### src/rtl/ym3438_timing_pkg.sv
// YM3438 timing generator: shared defaults and width helper.
// Imported by the prescaler, the clock-generator top and its interface.
package ym3438_timing_pkg;

  localparam int DIV_DEFAULT    = 6;
  localparam int CYCLES_DEFAULT = 24;
  localparam int CW_DEFAULT     = 5;

  // Smallest w with 2**w >= n.
  function automatic int ym_clog2(input int n);
    int w;
    w = 0;
    for (int i = 0; i < 31; i++) begin
      if ((1 << i) < n) w = i + 1;
    end
    return w;
  endfunction

endpackage

### src/rtl/ym3438_clk_gen_if.sv
// YM3438 timing bus: raw IC in, c-phases, slot counter, synced IC out.
// YM3438_SLOT_ONEHOT_EN adds the registered one-hot slot vector.
interface ym3438_clk_gen_if
  import ym3438_timing_pkg::*;
#(
  parameter int CW = CW_DEFAULT
`ifdef YM3438_SLOT_ONEHOT_EN
  , parameter int CYCLES = CYCLES_DEFAULT
`endif
);

  logic          ic;
  logic          c1;
  logic          c2;
  logic [CW-1:0] cycle;
  logic          cycle0;
  logic          ic_sync;

`ifdef YM3438_SLOT_ONEHOT_EN
  logic [CYCLES-1:0] slot_onehot;

  modport master (
    input  ic,
    output c1, c2, cycle, cycle0, ic_sync,
    output slot_onehot
  );

  modport slave (
    output ic,
    input  c1, c2, cycle, cycle0, ic_sync,
    input  slot_onehot
  );
`else
  modport master (
    input  ic,
    output c1, c2, cycle, cycle0, ic_sync
  );

  modport slave (
    output ic,
    input  c1, c2, cycle, cycle0, ic_sync
  );
`endif

endinterface

### src/rtl/ym3438_prescaler.sv
// MCLK prescaler producing the non-overlapping c1/c2 phase enables.
// c1/c2 are registered so they stay glitch-free for the whole core.
module ym3438_prescaler
  import ym3438_timing_pkg::*;
#(
  parameter int DIV = DIV_DEFAULT
) (
  input  logic MCLK,
  input  logic reset,
  output logic c1,
  output logic c2
);

  localparam int PW = ym_clog2(DIV);
  localparam logic [PW-1:0] P_LAST = PW'(DIV - 1);
  localparam logic [PW-1:0] P_HALF = PW'(DIV / 2 - 1);

  logic [PW-1:0] p;

  always_ff @(posedge MCLK or posedge reset) begin
    if (reset) begin
      p  <= '0;
      c1 <= 1'b0;
      c2 <= 1'b0;
    end else begin
      p  <= (p == P_LAST) ? '0 : p + 1'b1;
      c1 <= (p == P_LAST);
      c2 <= (p == P_HALF);
    end
  end

endmodule

### src/rtl/ym3438_clk_gen.sv
// YM3438 timing generator: c-phases, 24-slot counter, IC synchroniser.
// Optional YM3438_SLOT_ONEHOT_EN adds a registered one-hot slot output.
module ym3438_clk_gen
  import ym3438_timing_pkg::*;
#(
  parameter int DIV    = DIV_DEFAULT,
  parameter int CYCLES = CYCLES_DEFAULT,
  parameter int CW     = CW_DEFAULT
) (
  input logic             MCLK,
  input logic             reset,
  ym3438_clk_gen_if.master bus
);

  localparam int CW_MIN = ym_clog2(CYCLES);
  localparam logic [CW-1:0] LAST = CW'(CYCLES - 1);

  if (CW < CW_MIN) begin : g_bad_cw
    $error("CW too narrow for CYCLES");
  end

  logic          c1;
  logic          c2;
  logic [CW-1:0] cyc_q;
  logic          ic_a;
  logic          ic_b;

  ym3438_prescaler #(
    .DIV (DIV)
  ) u_prescaler (
    .MCLK  (MCLK),
    .reset (reset),
    .c1    (c1),
    .c2    (c2)
  );

  // IC is sampled on c1 and retimed on c2; a held ic_sync pins the slot at 0.
  always_ff @(posedge MCLK or posedge reset) begin
    if (reset) begin
      cyc_q <= '0;
      ic_a  <= 1'b0;
      ic_b  <= 1'b0;
    end else begin
      if (c1) ic_a <= bus.ic;
      if (c2) begin
        ic_b <= ic_a;
        if (ic_b || cyc_q == LAST) cyc_q <= '0;
        else                       cyc_q <= cyc_q + 1'b1;
      end
    end
  end

`ifdef YM3438_SLOT_ONEHOT_EN
  logic [CYCLES-1:0] oh_q;

  always_ff @(posedge MCLK or posedge reset) begin
    if (reset) begin
      oh_q <= CYCLES'(1);
    end else if (c2) begin
      if (ic_b) oh_q <= CYCLES'(1);
      else      oh_q <= {oh_q[CYCLES-2:0], oh_q[CYCLES-1]};
    end
  end

  assign bus.slot_onehot = oh_q;
`endif

  assign bus.c1      = c1;
  assign bus.c2      = c2;
  assign bus.cycle   = cyc_q;
  assign bus.cycle0  = (cyc_q == '0);
  assign bus.ic_sync = ic_b;

endmodule

### src/flat_wrapper.sv
// flat-port wrapper written by rule: the top's interface ports become plain ports
module ym3438_clk_gen_flat import ym3438_timing_pkg::*;
#(
  parameter int DIV    = DIV_DEFAULT,
  parameter int CYCLES = CYCLES_DEFAULT,
  parameter int CW     = CW_DEFAULT
)
  (MCLK, reset, bus_ic, bus_c1, bus_c2, bus_cycle, bus_cycle0, bus_ic_sync);
  ym3438_clk_gen_if #(.CW(CW)) bus_i ();
  input logic MCLK;
  input logic reset;
  input wire logic [$bits(bus_i.ic)-1:0] bus_ic;
  output wire logic [$bits(bus_i.c1)-1:0] bus_c1;
  output wire logic [$bits(bus_i.c2)-1:0] bus_c2;
  output wire logic [$bits(bus_i.cycle)-1:0] bus_cycle;
  output wire logic [$bits(bus_i.cycle0)-1:0] bus_cycle0;
  output wire logic [$bits(bus_i.ic_sync)-1:0] bus_ic_sync;
  assign bus_i.ic = bus_ic;
  assign bus_c1 = bus_i.c1;
  assign bus_c2 = bus_i.c2;
  assign bus_cycle = bus_i.cycle;
  assign bus_cycle0 = bus_i.cycle0;
  assign bus_ic_sync = bus_i.ic_sync;
  ym3438_clk_gen #(.DIV(DIV), .CYCLES(CYCLES), .CW(CW)) u_core (.MCLK(MCLK), .reset(reset), .bus(bus_i));
endmodule
### config.mk
export PLATFORM = ihp-sg13g2
export DESIGN_NAME = ym3438_clk_gen_flat
export DESIGN_NICKNAME = d
export VERILOG_FILES = /design/src/rtl/ym3438_timing_pkg.sv /design/src/rtl/ym3438_clk_gen_if.sv /design/src/rtl/ym3438_prescaler.sv /design/src/rtl/ym3438_clk_gen.sv /design/src/flat_wrapper.sv
export SDC_FILE = /design/constraint.sdc
export NUM_CORES = 1
export LEC_CHECK = 0
export ABC_AREA = 1
export BUFFER_PORTS_ARGS = -buffer_cell sg13g2_buf_2
export CAP_MARGIN = 0
export CORE_AREA = 20 20 83 86
export CTS_CLUSTER_DIAMETER = 60
export DETAILED_ROUTE_END_ITERATION = 7
export DIE_AREA = 0 0 103 106
export SYNTH_ARGS = -nofsm -noshare
export SYNTH_HDL_FRONTEND = slang
export SYNTH_HIERARCHICAL = 1
export SYNTH_SLANG_ARGS = --single-unit
### constraint.sdc
create_clock -name MCLK -period 1.8 [get_ports MCLK]
set_input_delay 0.18 -clock MCLK [delete_from_list [all_inputs] [get_ports MCLK]]
set_output_delay 0.18 -clock MCLK [all_outputs]
set_load 0.01 [all_outputs]
# --- After elaboration in Yosys (flattened, before gate mapping) ---
# Cells that the tools add are included.
op_classes:
  n_mux: 2
  addsub: 2
  n_eq_ne: 3
  n_reduce_logical: 2
op_table:
  columns: ["cell", "n"]
  rows:
  - ["$add 5x1->5 const B", 1]
  - ["$eq 5x5->1 const B", 1]
  - ["$logic_not 5->1", 1]
  - ["$mux 5", 1]
  - ["$add 3x1->3 const B", 1]
  - ["$eq 3x2->1 const B", 1]
  - ["$eq 3x3->1 const B", 1]
  - ["$mux 3", 1]
  - ["$logic_or 1x1->1", 1]
word_totals:
  word_cells: 15
  reg_bits: 12

# --- Depth between registers and ports, before layout ---
# Gate-level depths: netlist (run 1).
logic_depth:
  depth_word: 3
  ltp_mapped: 6

# --- Cells and area by module ---
# Netlist (run 1), hierarchy kept.
by_module_without_submodules:
  columns: ["module", "cells_each", "n_inst", "seq_area_each_um2", "area_each_um2"]
  rows:
  - ["ym3438_clk_gen", 41, 1, 342.9, 664.1]
  - ["ym3438_prescaler", 18, 1, 244.9, 370.1]

# --- Worst setup path before layout (run 1) ---
# No wires, ideal clock.
synth_path:
  path_type: "register -> register"
  from: "register u_core.u_prescaler.c2"
  to: "register u_core.cyc_q[3], in the netlist u_core/bus.cycle[3]"
  synth_period_minus_slack_ns: 0.748
  stages_incl_launch_ff: 6
  arrival_time_ns: 0.630
  setup_slack_ns: 1.052
  setup_ns: 0.118
  t_required_ns: 1.682
  cell_sequence: "dfrbpq_1 -> buf_16 -> nor2b_2 -> nand3_1 -> nand2_1 -> nor2b_2"
synth_rtl:
  columns: ["item", "line_no", "source"]
  rows:
  - ["start, declared", "ym3438_prescaler.sv:11", "output logic c2"]
  - ["start signal, assigned", "ym3438_prescaler.sv:28", "c2 <= (p == P_HALF);"]
  - ["end signal, assigned", "ym3438_clk_gen.sv:48", "else cyc_q <= cyc_q + 1'b1;"]
  - ["end, declared", "ym3438_clk_gen.sv:24", "logic [CW-1:0] cyc_q;"]

# --- Final worst setup path (run 1) ---
layout_path:
  from: "register u_core.cyc_q[0], in the netlist u_core/bus.cycle[0]"
  to: "output port bus_cycle0"
layout_via:
  elab_chain_len: 1
layout_lines:
  columns: ["item", "line_no", "source"]
  rows:
  - ["$logic_not 5->1", "ym3438_clk_gen.sv:71", "assign bus.cycle0 = (cyc_q == '0);"]
  - ["end, declared", "flat_wrapper.sv:16", "output wire logic [$bits(bus_i.cycle0)-1:0] bus_cycle0;"]
# No other way between the ends.

==> results by group, run 1 <==
Status
  • Status: finished, final reports clean

Timing
  • Worst Slack Setup Final: 0.851 ns
  • Worst-margin pin slew: 0.203 ns
  • Fin Clk Skew: 0.000457 ns
  • Fin crit period: 0.949 ns
  • Hold_ws: 0.201 ns
  • Slew headroom: 91.9%
  • RSZ-0062 raised after global routing: no
  • Max-fanout violation count: 0
  • Max Slew Vio Count: 0
  • Fmax: 1050 MHz
  • Final cycle utilization of the critical path: 52.7%
  • Setup TNS: 0 ns
  • Final hold violation count: 0
  • Setup violators final: 0

Hold path
  • Hold depth: 2
  • HP Start: bus_ic
  • Hold Path Class: in -> reg
  • WHS Endpoint: u_core/ic_a$_DFFE_PP0P_

Clocking
  • Cts hold-fix bufs: 0
  • CTS HTree Levels: 1
  • TritonCTS clock tree: done
  • Clock sinks: 12
  • Post-CTS resize count: 0
  • Post-CTS Repair Setup Buffers: 0
  • Clk Latency, worst-skew pair: 0.17 ns
  • Clock root buffer: buf_2
  • Cts bufs inserted: 3
  • Clock buffer depth: 2
  • Clk slew on worst S/H paths: 0.07 ns

Layout
  • Most common cell after layout, fill and taps aside: buf_2
  • Fin cells: 73
  • Final Util: 29.8%
  • Area grow syn2layout: 8.60%
  • Most frequent cells in the layout: buf_2, dfrbpq_1, inv_1
  • Final Cell Area: 1120 um2
  • Layout fillers: 265
  • Antenna cells: 0
  • Fraction of layout cells with a size suffix above 1: 35.6%
  • NumNets Final: 78

Detailed routing
  • Metal3 WL post-DR: 732 um
  • WL Metal4: 0 um
  • DRT iter0 DRCs: 10
  • Via density per instance: 5.44
  • Post-DRT Antenna Nets: 0
  • Vias: 397
  • WL final: 1.55 mm
  • Drt pass-1 iters: 2
  • Drt wl/cell: 21.2 um
  • DRC Markers: 0
  • DRT Metal2 WL: 813 um

Synth
  • Post-synthesis compound-gate area fraction: 5.79%
  • Register area share after synthesis: 56.8%
  • Xor-xnor portion of the synthesized cell area: 0%
  • Avg Synthesized Cell Area: 17.5 um2
  • Cell taking the most area after synthesis: dfrbpq_1
  • Main area contributors after synthesis: dfrbpq_1, nand2_1, nand2_2
  • Mux cell area share after synthesis: 1.75%
  • Synth cell types: 16
  • Synth top area share: 56.8%
  • Yosys warning count: 5
  • Largest family of logic cells by synthesized area: simple AND/OR/NAND/NOR gates
  • Mapped Area: 1030 um2
  • Mapped Nets: 62
  • Yosys reg bits: 12
  • Simple-gate share of the synthesized area: 23.9%
  • Cells after synthesis: 59

Floorplanning
  • Die Span Y: 106 um
  • Row count: 16
  • Die Width: 103 um
  • Core ar.: 3770 um2
  • Tap Cells: 0
  • Die Area: 10900 um2
  • Effective utilization at floorplan: 27.4%
  • I/O pins: 12

Setup path
  • CP endpoint kind: primary output
  • Reg-to-Reg Start: u_core/u_prescaler/c2$_DFF_PP0_
  • CP Data Required Time: 1.62 ns
  • CP Data Arrival Time: 0.77 ns
  • Critical Path, Cell by Cell: inv_1 > nand2_1 > nor4_1 > buf_2
  • Crit-path slowest cell: dfrbpq_1
  • Worst Reg-to-Reg Cells: 6
  • Crit-path max cell delay: 0.21 ns
  • Kind of cell adding the most delay to the critical path: flip-flops
  • Critical Path Start Type: flip-flop
  • Crit Path Max Fanout: 3
  • R2R setup slack: 0.94 ns
  • Reg2reg end: u_core/bus.cycle[3]$_DFFE_PP0P_
  • CP bufs+invs: 2
  • CP Class: reg -> out

Global routing
  • Largest net degree at the start of global routing: 8
  • Vias in the first global route: 439
  • GRT Total Usage: 2.17%
  • Grt ovf: 0
  • First-pass GRT wire length: 2.48 mm
  • Initial antenna violation count: 0

Placement
  • Final Wtd Congestion: 0.483
  • Hpwl dp: 1.23 mm
  • Placed cells: 70
  • Dpl cell area: 1100 um2
  • Port bufs: 11
  • Setup WS pre-CTS: 0.960 ns

Pwr
  • Maximum vdd drop: 4.93 mV
  • Pwr dens: 421 nW/um2
  • LEAKAGE: 168 nW
  • Final total power: 0.472 mW

Job
  • MaxCap Viol Count: 0
==> cells by family (layout without fill, tap and decap cells) <==
logic type             Yosys count  count (layout)
buffers and inverters           13              27
AOI/OAI and AO/OA                6               6
and+or+nand+nor                 27              27
DFF                             12              12
muxes                            1               1
==> where the power goes <==
group,switching [mW],internal [mW]
Sequential,0.00374,0.361
Combinational,0.0117,0.00831
Clock,0.0541,0.0334
==> area by class of cell <==
class	instances	area [um2]	area share, %
flip-flops and latches	12	588	52.3
clock buffers	3	27.2	2.42
repair buffers	12	107	9.53
inverters	12	76.2	6.79
multi-input cells	34	325	28.9
==> worst max-delay path by stage <==
stage                               startpoint                         endpoint  cells past startpoint
6_report       u_core/bus.cycle[0]$_DFFE_PP0P_                       bus_cycle0                      4
5_1_grt        u_core/bus.cycle[0]$_DFFE_PP0P_                       bus_cycle0                      4
4_1_cts        u_core/bus.cycle[0]$_DFFE_PP0P_                       bus_cycle0                      4
3_5_place_dp   u_core/u_prescaler/c2$_DFF_PP0_  u_core/bus.cycle[3]$_DFFE_PP0P_                      5
3_3_place_gp   u_core/u_prescaler/c2$_DFF_PP0_  u_core/bus.cycle[4]$_DFFE_PP0P_                      4
2_1_floorplan  u_core/u_prescaler/c2$_DFF_PP0_  u_core/bus.cycle[3]$_DFFE_PP0P_                      5
==> state kept, by name, summed over array words and instances (netlist names) <==
signal                 count
u_core/bus.cycle           5
u_core/bus.ic_sync         1
u_core/ic_a                1
u_core/u_prescaler/c1      1
u_core/u_prescaler/c2      1
u_core/u_prescaler/p       3
==> cell usage after synthesis (all sizes together) <==
library cell,n
nand3,2
nor4,1
nor2,4
inv,12
nand4,1
nor2b,3
nor3,1
dfrbpq,12
mux2,1
o21ai,3
nand2,15
buf,1
a21oi,3
==> routing by layer <==
layer / part of all wire [%] / track usage (%) / up-vias
Metal1: - / - / 220
Metal4: 0 / 0 / 0
Metal2: 53 / 4.83 / 177
Metal3: 47 / 3.95 / 0
Metal5: 0 / 0 / -
Power figures use the tool's default switching activity.
==> inputs of run 2 (changes only) <==
==> constraint.sdc (replaced) <==
create_clock -name MCLK -period 0.9 [get_ports MCLK]
set_input_delay 0.09 -clock MCLK [delete_from_list [all_inputs] [get_ports MCLK]]
set_output_delay 0.09 -clock MCLK [all_outputs]
set_load 0.01 [all_outputs]
==> run 2 against run 1 <==
Effect of this change: count of clock-buffer cells in the layout is the same; highest routed layer is now Metal4; first-iteration DRC count rose to 2.7 times the previous value; clock skew increased by 0.0011 ns; die area stayed put.
==> results by group, run 2 (same netlist as run 1, synthesis figures left out) <==
Status
  • Status: finished, final reports clean

Pwr
  • Maximum vdd drop: 7.85 mV (+59%)
  • Final total power: 0.945 mW (+100%)
  • Pwr dens: 836 nW/um2 (+99%)
  • LEAKAGE: 169 nW (+0.62%)

Detailed routing
  • DRT iter0 DRCs: 27 (+17)
  • Drt pass-1 iters: 4 (+2)
  • Vias: 402 (+1.3%)
  • Metal3 WL post-DR: 719 um (-1.8%)
  • Via density per instance: 5.51 (+1.3%)
  • WL final: 1.55 mm (+0.19%)
  • DRT Metal2 WL: 827 um (+1.7%)
  • Post-DRT Antenna Nets: 0 (unchanged)
  • WL Metal4: 1 um (+1 um)
  • DRC Markers: 0 (unchanged)
  • Drt wl/cell: 21.2 um (+0.19%)

Layout
  • Max FFs per register: 5 (unchanged)
  • Most common cell after layout, fill and taps aside: buf_2
  • NumNets Final: 78 (unchanged)
  • Sequential standard cell area: 591 um2 (+0.62%)
  • Layout fillers: 258 (-2.6%)
  • Most frequent cells in the layout: buf_2, inv_1, dfrbpq_1
  • Multi-input gate area: 328 um2 (+1.1%)
  • Antenna cells: 0 (unchanged)
  • Fin cells: 73 (unchanged)
  • Fraction of layout cells with a size suffix above 1: 39.7% (+4.1 points)
  • Area grow syn2layout: 9.30%

Clocking
  • Clk Latency, worst-skew pair: 0.16 ns (about the same)
  • Cts bufs inserted: 3 (unchanged)
  • Clk slew on worst S/H paths: 0.07 ns (about the same)
  • Post-CTS resize count: 0 (unchanged)
  • Clock buffer depth: 2 (unchanged)
  • Clock root buffer: buf_2
  • CTS HTree Levels: 1 (unchanged)
  • TritonCTS clock tree: done
  • Clock sinks: 12 (unchanged)
  • Post-CTS Repair Setup Buffers: 0 (unchanged)
  • Cts hold-fix bufs: 0 (unchanged)

Global routing
  • GRT Total Usage: 2.31% (+0.14 points)
  • Metal4 Use GR: 0% (unchanged)
  • Vias in the first global route: 420 (-4.3%)
  • Grt ovf: 0 (unchanged)
  • Largest net degree at the start of global routing: 8 (unchanged)
  • Initial antenna violation count: 0 (unchanged)
  • First-pass GRT wire length: 2.66 mm (+7.3%)
  • Metal3 usage: 3.92% (-0.033 points)
  • Metal2 Resource Use GR: 5.56% (+0.74 points)
  • Most used routing layer: Metal2

Floorplanning
  • Effective utilization at floorplan: 27.4% (unchanged)
  • Row count: 16 (unchanged)
  • Die Width: 103 um (unchanged)
  • Die Area: 10900 um2 (unchanged)
  • I/O pins: 12 (unchanged)
  • Die Span Y: 106 um (unchanged)
  • Tap Cells: 0 (unchanged)
  • Core ar.: 3770 um2 (unchanged)

Hold path
  • Hold Path Class: in -> reg
  • HP Start: bus_ic

Timing
  • Fin crit period: 0.818 ns
  • Worst-margin pin slew: 0.207 ns (+0.00332 ns)
  • Max-fanout violation count: 0 (unchanged)
  • Fin Clk Skew: 0.00160 ns (+0.00114 ns)
  • Final cycle utilization of the critical path: 90.9%
  • Slew headroom: 91.8% (-0.13 points)
  • Final hold violation count: 0 (unchanged)
  • RSZ-0062 raised after global routing: no
  • Max Slew Vio Count: 0 (unchanged)
  • Hold_ws: 0.116 ns (-0.0850 ns)
  • Setup violators final: 0 (unchanged)
  • Worst Slack Setup Final: 0.0822 ns (-0.769 ns)
  • Fmax: 1220 MHz
  • Setup TNS: 0 ns (unchanged)

Setup path
  • Crit. Startpoint: u_core/bus.cycle[1]$_DFFE_PP0P_
  • Kind of cell adding the most delay to the critical path: flip-flops
  • Crit-path slowest cell: dfrbpq_2
  • CP Class: reg -> out
  • CP Data Arrival Time: 0.73 ns (-0.04 ns)
  • Critical Path Start Type: flip-flop
  • CP Data Required Time: 0.81 ns (-0.81 ns)
  • Critical Path, Cell by Cell: inv_1 > nand2_2 > nor4_1 > buf_2
  • Crit-path max cell delay: 0.21 ns (about the same)
  • CP endpoint kind: primary output
  • CP bufs+invs: 2 (unchanged)
  • Reg-to-Reg Start: u_core/u_prescaler/c2$_DFF_PP0_
  • Crit Path Max Fanout: 3 (unchanged)

Placement
  • Final Wtd Congestion: 0.482 (-0.10%)
  • Placed cells: 70 (unchanged)
  • Setup WS pre-CTS: 0.180 ns (-0.780 ns)
  • Port bufs: 11 (unchanged)
  • Hpwl dp: 1.23 mm (unchanged)

Job
  • MaxCap Viol Count: 0 (unchanged)
-- run 2: cell types whose count changed in the layout (fill, tap and decap cells not counted) --
cell,delta
nand2_2,+1
dfrbpq_2,+2
nand2_1,-1
dfrbpq_1,-2
-- run 2: per-layer routing --
metal / share of wire, % / vias to the layer above
Metal4: 0.065 / 0
Metal5: 0 / -
Metal2: 53 / 178
Metal3: 46 / 2
Metal1: - / 222
-- run 2: per-stage QoR --
stage / utilization [%] / instance area, um2
5_1_grt: 30.0 / 1130
4_1_cts: 29.8 / 1120
2_1_floorplan: - / 1030
3_3_place_gp: 29.0 / 1100
3_5_place_dp: 29.0 / 1100
6_report: 30.0 / 1130
-- run 2: power by group --
part	internal [mW]	total (mW)	switching (mW)
Combinational	0.0172	0.0421	0.0249
Sequential	0.724	0.732	0.00759
Clock	0.0668	0.171	0.104
-- run 2: area by class of cell --
cell class                      count  share of cell area (%)
Sequential cell                    12                    52.3
Inverter                           12                    6.74
Timing Repair Buffer               12                    9.47
Multi-Input combinational cell     34                    29.1
Clock buffer                        3                    2.41
-- run 2: worst paths after layout --
kind,endpoint,slack [ns],depth (start not counted)
max,bus_cycle0,0.08,4
min,u_core/ic_a$_DFFE_PP0P_,0.12,2
max reg2reg,u_core/bus.cycle[4]$_DFFE_PP0P_,0.15,3
min reg2reg,u_core/u_prescaler/c2$_DFF_PP0_,0.29,1
max in group asynchronous,u_core/bus.cycle[3]$_DFFE_PP0P_,0.58,2
min in group asynchronous,u_core/u_prescaler/c2$_DFF_PP0_,0.23,2
==> inputs of run 3 (changes only) <==
--- a/config.mk
+++ b/config.mk
@@ -12,6 +12,7 @@
 export CTS_CLUSTER_DIAMETER = 60
 export DETAILED_ROUTE_END_ITERATION = 7
 export DIE_AREA = 0 0 103 106
+export RECOVER_POWER = 50
 export SYNTH_ARGS = -nofsm -noshare
 export SYNTH_HDL_FRONTEND = slang
 export SYNTH_HIERARCHICAL = 1
==> run 3 against run 2 <==
Effect of this change: clock skew unchanged; critical path depth unchanged; critical path type unchanged; critical endpoint unchanged; combinational power down 1%; power about the same; count of clock-buffer cells in the layout unchanged.
==> results by group, run 3 (same netlist as run 1, synthesis figures left out) <==
Timing
  • Worst-margin pin slew: 0.207 ns (+0.000287 ns)
  • Final cycle utilization of the critical path: 90.9% (unchanged)
  • Setup TNS: 0 ns (unchanged)
  • RSZ-0062 raised after global routing: no
  • Final hold violation count: 0 (unchanged)
  • Max-fanout violation count: 0 (unchanged)
  • Fin Clk Skew: 0.00160 ns (unchanged)
  • Slew headroom: 91.7% (about the same)
  • Fmax: 1220 MHz (unchanged)
  • Fin crit period: 0.818 ns (unchanged)
  • Setup violators final: 0 (unchanged)
  • Max Slew Vio Count: 0 (unchanged)

Pwr
  • Pwr dens: 837 nW/um2 (+0.11%)
  • Sw Share: 14.4% (about the same)
  • Maximum vdd drop: 7.85 mV (about the same)
  • Net Switching: 0.136 mW (about the same)
  • Internal: 0.808 mW (about the same)
  • LEAKAGE: 169 nW (about the same)
  • Clock Power Share: 18.1% (about the same)
  • Sequential share of power: 77.5% (about the same)
  • Gate power share: 4.4% (about the same)

Floorplanning
  • Die Span Y: 106 um (unchanged)
  • Die Area: 10900 um2 (unchanged)
  • Effective utilization at floorplan: 27.4% (unchanged)
  • I/O pins: 12 (unchanged)
  • Tap Cells: 0 (unchanged)
  • Die Width: 103 um (unchanged)
  • Row count: 16 (unchanged)
  • Core ar.: 3770 um2 (unchanged)

Layout
  • Antenna cells: 0 (unchanged)
  • Fraction of layout cells with a size suffix above 1: 38.4% (-1.4 points)
  • Fin cells: 73 (unchanged)
  • Most common cell after layout, fill and taps aside: buf_2
  • Most frequent cells in the layout: buf_2, inv_1, dfrbpq_1
  • Max FFs per register: 5 (unchanged)
  • NumNets Final: 78 (unchanged)
  • Layout fillers: 258 (unchanged)
  • Area grow syn2layout: 9.12%

Clocking
  • TritonCTS clock tree: done
  • Clock buffer depth: 2 (unchanged)
  • Cts bufs inserted: 3 (unchanged)
  • Post-CTS Repair Setup Buffers: 0 (unchanged)
  • Clock root buffer: buf_2
  • CTS HTree Levels: 1 (unchanged)
  • Clk slew on worst S/H paths: 0.07 ns (about the same)
  • Clk Latency, worst-skew pair: 0.16 ns (about the same)
  • Clock sinks: 12 (unchanged)

Status
  • Status: finished, final reports clean

Detailed routing
  • DRC Markers: 0 (unchanged)
  • Drt wl/cell: 21.2 um (-0.19%)
  • Drt pass-1 iters: 4 (unchanged)
  • Post-DRT Antenna Nets: 0 (unchanged)
  • DRT iter0 DRCs: 26 (-3.7%)
  • Via density per instance: 5.51 (unchanged)
  • WL final: 1.55 mm (-0.19%)
  • Vias: 402 (unchanged)

Job
  • MaxCap Viol Count: 0 (unchanged)

Global routing
  • First-pass GRT wire length: 2.66 mm (unchanged)
  • Vias in the first global route: 420 (unchanged)
  • Grt ovf: 0 (unchanged)
  • Largest net degree at the start of global routing: 8 (unchanged)
  • GRT Total Usage: 2.31% (unchanged)
  • Initial antenna violation count: 0 (unchanged)

Placement
  • Placed cells: 70 (unchanged)
  • Hpwl dp: 1.23 mm (unchanged)
  • Final Wtd Congestion: 0.482 (unchanged)
  • Port bufs: 11 (unchanged)

Setup path
  • CP Class: reg -> out
  • Critical Path Start Type: flip-flop
  • Crit Path Max Fanout: 3 (unchanged)
  • CP Data Arrival Time: 0.73 ns (about the same)
  • CP endpoint kind: primary output
  • CP Data Required Time: 0.81 ns (about the same)

Hold path
  • Hold Path Class: in -> reg
run 3: routing by layer:
layer	part of all wire, %	track usage, %	up-vias	wire (um)
Metal5	0	0	-	0
Metal4	0.065	0	0	1
Metal3	46	3.92	2	717
Metal2	53	5.56	178	826
Metal1	-	-	222	-
run 3: cell type report:
| cell class | count | area [um2] | area share, % |
|---|---|---|---|
| multi-input cells | 34 | 328 | 29.1 |
| flip-flops and latches | 12 | 591 | 52.4 |
| inverters | 12 | 76.2 | 6.75 |
| clock buffers | 3 | 27.2 | 2.41 |
| repair buffers | 12 | 105 | 9.32 |
run 3: power groups by stage:
stage                     Sequential [mW]  Combinational (mW)  Clock, mW
final                               0.732              0.0417      0.171
after global routing                0.731              0.0474      0.197
after CTS                           0.729              0.0424      0.178
after detailed placement            0.742              0.0418          0
after global placement              0.742              0.0416          0
after floorplan                     0.743              0.0188          0
run 3: repair_timing:
item                                    CTS  global route
gates resized for setup                   0             3
hold buffers                              0             0
endpoints found under the setup margin    0             1
endpoints found under the hold margin     0             0
run 3: metrics by stage:
step	util [%]	area, um2	total power [mW]	setup slack [ns]	hold WS, ns
floorplan	-	1030	0.762	0.152	0.219
global placement	29.0	1100	0.784	0.212	0.277
detailed placement	29.0	1100	0.784	0.180	0.277
CTS	29.8	1120	0.949	0.0479	0.111
global route	29.9	1130	0.976	0.0197	0.113
finish	29.9	1130	0.944	0.0822	0.116
run 3: worst max-delay path, stage by stage (launching register included):
cell and delay [ns]:
dfrbpq_2 0.21, inv_1 0.06, nand2_2 0.06, nor4_1 0.10
buf_2 0.12
run 3: final timing paths:
| path | to | from | depth (start not counted) | slack (ns) |
|---|---|---|---|---|
| setup reg to reg | u_core/bus.cycle[4]$_DFFE_PP0P_ | u_core/u_prescaler/c2$_DFF_PP0_ | 3 | 0.15 |
| max in group asynchronous | u_core/bus.cycle[3]$_DFFE_PP0P_ | reset | 2 | 0.57 |
| min in group asynchronous | u_core/u_prescaler/c2$_DFF_PP0_ | reset | 2 | 0.24 |
| hold reg to reg | u_core/u_prescaler/c2$_DFF_PP0_ | u_core/u_prescaler/p[2]$_DFF_PP0_ | 1 | 0.29 |
| setup / recovery | bus_cycle0 | u_core/bus.cycle[1]$_DFFE_PP0P_ | 4 | 0.08 |
| hold / removal | u_core/ic_a$_DFFE_PP0P_ | bus_ic | 2 | 0.12 |
